## src/rtl/conv_job_ctrl.sv

```systemverilog
// Convolution job sequencer: walks the output pixel grid, drains the MAC pipeline,
// pulses finish toward clk_A and waits (with timeout) for the returned acknowledge.
module conv_job_ctrl #(
    parameter int IMG_W    = 8,
    parameter int IMG_H    = 8,
    parameter int K        = 3,
    parameter int PIPE_LAT = 3,
    parameter int TIMEOUT  = 200,
    parameter int CW       = 8
) (
    input  logic          clk_B,
    input  logic          rst,
    input  logic          start,
    input  logic          abort,
    input  logic          stall,
    input  logic          handshake,
    output logic          mac_en,
    output logic [CW-1:0] row,
    output logic [CW-1:0] col,
    output logic          last_pix,
    output logic          finish,
    output logic          busy,
    output logic          done,
    output logic          timeout_err
);

    localparam int OUT_W = IMG_W - K + 1;
    localparam int OUT_H = IMG_H - K + 1;
    localparam int FW    = (PIPE_LAT > 1) ? $clog2(PIPE_LAT) : 1;

    localparam logic [CW-1:0] LAST_COL   = CW'(OUT_W - 1);
    localparam logic [CW-1:0] LAST_ROW   = CW'(OUT_H - 1);
    localparam logic [CW-1:0] TO_LAST    = CW'(TIMEOUT - 1);
    localparam logic [FW-1:0] FLUSH_LAST = FW'(PIPE_LAT - 1);

    typedef enum logic [2:0] {
        ST_IDLE     = 3'd0,
        ST_RUN      = 3'd1,
        ST_FLUSH    = 3'd2,
        ST_SIGNAL   = 3'd3,
        ST_WAIT_ACK = 3'd4,
        ST_DONE     = 3'd5
    } state_t;

    state_t        state_r,     state_nxt_s;
    logic [CW-1:0] row_r,       row_nxt_s;
    logic [CW-1:0] col_r,       col_nxt_s;
    logic [FW-1:0] flush_cnt_r, flush_nxt_s;
    logic [CW-1:0] to_cnt_r,    to_nxt_s;
    logic          err_r,       err_nxt_s;
    logic          mac_en_s;
    logic          last_pix_s;

    // State, counters and sticky error register
    always_ff @(posedge clk_B or posedge rst) begin
        if (rst) begin
            state_r     <= ST_IDLE;
            row_r       <= '0;
            col_r       <= '0;
            flush_cnt_r <= '0;
            to_cnt_r    <= '0;
            err_r       <= 1'b0;
        end else begin
            state_r     <= state_nxt_s;
            row_r       <= row_nxt_s;
            col_r       <= col_nxt_s;
            flush_cnt_r <= flush_nxt_s;
            to_cnt_r    <= to_nxt_s;
            err_r       <= err_nxt_s;
        end
    end

    // Next-state and counter update; abort overrides every other transition
    always_comb begin
        state_nxt_s = state_r;
        row_nxt_s   = row_r;
        col_nxt_s   = col_r;
        flush_nxt_s = flush_cnt_r;
        to_nxt_s    = to_cnt_r;
        err_nxt_s   = err_r;
        mac_en_s    = (state_r == ST_RUN) && !stall;
        last_pix_s  = mac_en_s && (row_r == LAST_ROW) && (col_r == LAST_COL);

        if (abort) begin
            state_nxt_s = ST_IDLE;
            row_nxt_s   = '0;
            col_nxt_s   = '0;
        end else begin
            case (state_r)
                ST_IDLE: begin
                    if (start) begin
                        state_nxt_s = ST_RUN;
                        row_nxt_s   = '0;
                        col_nxt_s   = '0;
                        err_nxt_s   = 1'b0;
                    end else begin
                        state_nxt_s = ST_IDLE;
                    end
                end
                ST_RUN: begin
                    // Final pixel keeps row/col at their last values for the drain
                    if (last_pix_s) begin
                        state_nxt_s = ST_FLUSH;
                        flush_nxt_s = '0;
                    end else if (mac_en_s) begin
                        if (col_r == LAST_COL) begin
                            col_nxt_s = '0;
                            row_nxt_s = row_r + CW'(1);
                        end else begin
                            col_nxt_s = col_r + CW'(1);
                        end
                    end else begin
                        state_nxt_s = ST_RUN;
                    end
                end
                ST_FLUSH: begin
                    if (flush_cnt_r == FLUSH_LAST) begin
                        state_nxt_s = ST_SIGNAL;
                    end else begin
                        flush_nxt_s = flush_cnt_r + FW'(1);
                    end
                end
                ST_SIGNAL: begin
                    to_nxt_s    = '0;
                    state_nxt_s = ST_WAIT_ACK;
                end
                ST_WAIT_ACK: begin
                    // An ack on the final timeout cycle still counts as success
                    if (handshake) begin
                        state_nxt_s = ST_DONE;
                    end else if (to_cnt_r == TO_LAST) begin
                        err_nxt_s   = 1'b1;
                        state_nxt_s = ST_DONE;
                    end else begin
                        to_nxt_s = to_cnt_r + CW'(1);
                    end
                end
                ST_DONE: begin
                    state_nxt_s = ST_IDLE;
                end
                default: begin
                    state_nxt_s = ST_IDLE;
                end
            endcase
        end
    end

    assign mac_en      = mac_en_s;
    assign last_pix    = last_pix_s;
    assign row         = row_r;
    assign col         = col_r;
    assign finish      = (state_r == ST_SIGNAL);
    assign busy        = (state_r != ST_IDLE);
    assign done        = (state_r == ST_DONE);
    assign timeout_err = err_r;

endmodule

```

## config.mk

```make
export PLATFORM = asap7
export DESIGN_NAME = conv_job_ctrl
export DESIGN_NICKNAME = d
export VERILOG_FILES = /design/src/rtl/conv_job_ctrl.sv
export SDC_FILE = /design/constraint.sdc
export NUM_CORES = 1
export LEC_CHECK = 0
export ABC_AREA = 1
export BUFFER_PORTS_ARGS = -buffer_cell BUFx2_ASAP7_75t_R
export CAP_MARGIN = 10
export CORE_ASPECT_RATIO = 1.2
export CORE_MARGIN = 1.2
export CORE_UTILIZATION = 30
export CORNER = BC
export CTS_CLUSTER_DIAMETER = 8
export DETAILED_ROUTE_END_ITERATION = 7
export GPL_TIMING_DRIVEN = 0
export PLACE_DENSITY = 0.56
export SYNTH_ARGS = -nofsm -noshare
export SYNTH_HDL_FRONTEND = slang
export SYNTH_SLANG_ARGS = --single-unit
```

## constraint.sdc

```tcl
# times in ps, capacitances in fF
create_clock -name clk_B -period 320 [get_ports clk_B]
set_input_delay 48 -clock clk_B [delete_from_list [all_inputs] [get_ports clk_B]]
set_output_delay 48 -clock clk_B [all_outputs]
set_load 1 [all_outputs]
```

==> impl_metrics.ini <==
[run_status]
run_status = finished clean

[cts]
post_cts.resized_instances = 0
cts_tree = built
cts_htree_levels = 2
tritoncts.num_buffers = 5
postCtsHoldBufs = 0
clock-sinks = 30
clkTransAtPathRegs_ps = 17
worstSkewPairLatency_ps = 42
max-clock-path-buffers = 2
root_buffer = BUFx4_ASAP7_75t_R
cts_setup_buffers = 0

[floorplan]
starting_density = 0.3136
pin_count = 28
design.die.area_um2 = 166.3
die_width_um = 11.97
floorplan.die.height_um = 13.89
core_outline_area_um2 = 105.2
rows = 41

[synthesis]
yosysWarnings = 1
post-synth-top-area-fraction = 0.3447
synth_commonest_cells = INVx1_ASAP7_75t_R (33), NAND2x1_ASAP7_75t_R (33), OAI21x1_ASAP7_75t_R (32), DFFASRHQNx1_ASAP7_75t_R (30), NOR2x1_ASAP7_75t_R (23)
dominant_combinational_cell_family_by_area_after_synthesis = simple AND/OR/NAND/NOR gates
netlist.top_cell.by_area = DFFASRHQNx1_ASAP7_75t_R
synthesis.area_um2 = 33.00
synth.area.top_cells = DFFASRHQNx1_ASAP7_75t_R (34%), OAI21x1_ASAP7_75t_R (11%), NAND2x1_ASAP7_75t_R (8.7%), NOR2x1_ASAP7_75t_R (6.1%), INVx1_ASAP7_75t_R (4.4%)
synth-async-reset-ratio = 1.000
synth_xor_xnor_area_share = 0.03403
yosys.area_share.adder = 0
synthCells = 259
synth.distinct_cells = 29
post_synthesis_compound_gate_area_fraction = 0.2249
sequential_to_total_area_share_from_yosys_stat = 0.3447
synth-main-ff-cell = DFFASRHQNx1_ASAP7_75t_R
synthSimpleGateAreaFrac = 0.2912
syn-mean-instance-area_um2 = 0.1274
synth-seq-cells = 30

[power_and_ir_drop]
power.ir.vdd_worst_v = 0.001962
leakagePower_nw = 22.37
power.density_cell_area_mw_per_mm2 = 7276
post-layout-total-power_uw = 288.3

[run]
timing.max_cap.violations = 0

[placement]
dpl.hpwl_um = 451.4
port_buffers = 27
detailed_place.area_um2 = 38.62
gp_congestion = 0.5202

[global_route]
overflow = 0
grt_start_max_net_pins = 31
grt_pass1_vias = 2128
grt_pass1_wl_um = 996
track_usage = 0.04592

[routing]
drc = 0
m4WireLength_um = 34
antenna_violating_nets_post_route = 0
wl_um = 599
iteration_0_drc_count_of_the_detailed_router = 46
vias_per_cell = 5.583
route.detailed.wl_per_inst_um = 1.479
routed-via-count = 2261
route.layer.m2.wl_um = 246
detailroute.wirelength.m3_um = 299
firstDrtPassIters = 2

[sta]
slew-limit-headroom = 0.4055
rsz0062_at_grt = no
hold_viol_final = 0
final-max-slew-violation-count = 0
min_period_over_period = 0.7633
hold_ws_ps = 26.79
setup_viol = 0
tightestPinTransition_ps = 190.2
worst_clock_skew_ps = 3.019
layout_min_cycle_time_ps = 244.3
fmax_achieved_mhz = 4094
setup-tns-final_ps = 0

[cells_and_area]
n_fill_cell = 557
design.final.nets = 328
final_util = 0.3767
antennaDiodeCount = 0
area_delta_synth_final_pct = 20.10
drive_above_1_share = 0.3189
postLayoutCellArea_um2 = 39.63

[critical_path]
timing.critical_path.cells = NAND2x1 -> NOR2x1 -> NAND2x1 -> NOR2x1 -> AND2x2 -> BUFx2
startpoint_type = register
timing_worst_setup_path_type = register to output pin
worst_path_max_delay_cell = DFFASRHQNx1_ASAP7_75t_R
critPathRequiredTime_ps = 272
timing.critical_path.fanout_max = 5
cp_slowest_stage_delay_ps = 62
timing.critical_path.to_type = output pin
worst_ep_arrival_time_ps = 196

[hold_path]
worstHoldPathType = input port to register
==> layout by cell type (no fill, tap or decap) <==
cell type and instances:
AND2x2_ASAP7_75t_R 14, AND2x4_ASAP7_75t_R 2, AND3x1_ASAP7_75t_R 8, AND3x2_ASAP7_75t_R 2, AND4x1_ASAP7_75t_R 1, AO21x1_ASAP7_75t_R 15, AOI21x1_ASAP7_75t_R 9, BUFx12_ASAP7_75t_R 1
BUFx12f_ASAP7_75t_R 1, BUFx2_ASAP7_75t_R 28, BUFx4_ASAP7_75t_R 5, BUFx6f_ASAP7_75t_R 5, BUFx8_ASAP7_75t_R 1, DFFASRHQNx1_ASAP7_75t_R 30, INVx1_ASAP7_75t_R 33, INVx2_ASAP7_75t_R 7
INVx3_ASAP7_75t_R 3, INVx4_ASAP7_75t_R 3, INVx6_ASAP7_75t_R 1, NAND2x1_ASAP7_75t_R 33, NAND2x2_ASAP7_75t_R 8, NAND3x1_ASAP7_75t_R 2, NOR2x1_ASAP7_75t_R 23, NOR2x2_ASAP7_75t_R 1
NOR3x1_ASAP7_75t_R 1, OA21x2_ASAP7_75t_R 13, OAI21x1_ASAP7_75t_R 32, OR2x2_ASAP7_75t_R 1, OR4x1_ASAP7_75t_R 3, TIEHIx1_ASAP7_75t_R 30, XNOR2x2_ASAP7_75t_R 1, XOR2x2_ASAP7_75t_R 6
==> worst paths after layout <==
path / startpoint / to / slack [ps] / cells after the start
worst max-delay path: col[1] / last_pix / 76 / 6
worst min-delay path: abort / state_r[0] / 27 / 3
worst max register to register: state_r[2] / to_cnt_r[2] / 92 / 8
worst min register to register: timeout_err / timeout_err / 48 / 2
max in group asynchronous: rst / flush_cnt_r[0] / 238 / 2
min in group asynchronous: rst / row[6] / 55 / 2
==> layer usage <==
layer,track usage,part of all wire,vias up
M7,0,0,-
M6,0,0,0
M5,0.01806,0.030,0
M4,0.01428,0.057,18
M3,0.09230,0.50,67
M2,0.09913,0.41,1268
M1,-,-,908
==> worst max-delay path: cells and delay by family (launching register included) <==
kind / cells / cell delay [ps]
and+or+nand+nor: 5 / 77
DFF: 1 / 62
buffers and inverters: 1 / 14
==> state kept, by name, summed over array words and instances, names as in the netlist <==
| register | flops |
|---|---|
| flush_cnt_r | 2 |
| row | 8 |
| to_cnt_r | 8 |
| state_r | 3 |
| col | 8 |
| timeout_err | 1 |
==> cell type report <==
| class | instances | area [um^2] | area share |
|---|---|---|---|
| Inverter | 46 | 2.362 | 0.05960 |
| Timing Repair Buffer | 27 | 1.968 | 0.04967 |
| Tap cell | 82 | 2.391 | 0.06034 |
| Multi-Input combinational cell | 175 | 18.15 | 0.4581 |
| Buffer | 7 | 1.064 | 0.02686 |
| Clock inverter | 1 | 0.08748 | 0.002208 |
| Sequential cell | 30 | 11.37 | 0.2870 |
| Clock buffer | 7 | 0.9185 | 0.02318 |
| Tie cell | 30 | 1.312 | 0.03311 |
==> metrics by stage <==
step,instances,setup slack (ps)
after global routing,405,66.89
after floorplan,288,113.2
after global placement,397,93.04
final,405,75.75
after detailed placement,397,93.82
after CTS,405,74.54
==> report_power, final <==
| group | switching, mW | total [mW] | internal (mW) |
|---|---|---|---|
| logic | 0.0410 | 0.0646 | 0.0236 |
| clock network | 0.0559 | 0.130 | 0.0742 |
| registers | 0.00409 | 0.0936 | 0.0895 |
==> cells by family after synthesis <==
| family | count (synthesis) |
|---|---|
| buffers and inverters | 53 |
| DFF | 30 |
| other | 1 |
| xor gates and xnor gates | 7 |
| and+or+nand+nor | 99 |
| AOI/OAI and AO/OA | 69 |
Note: power is estimated with default switching activity, not from simulation.
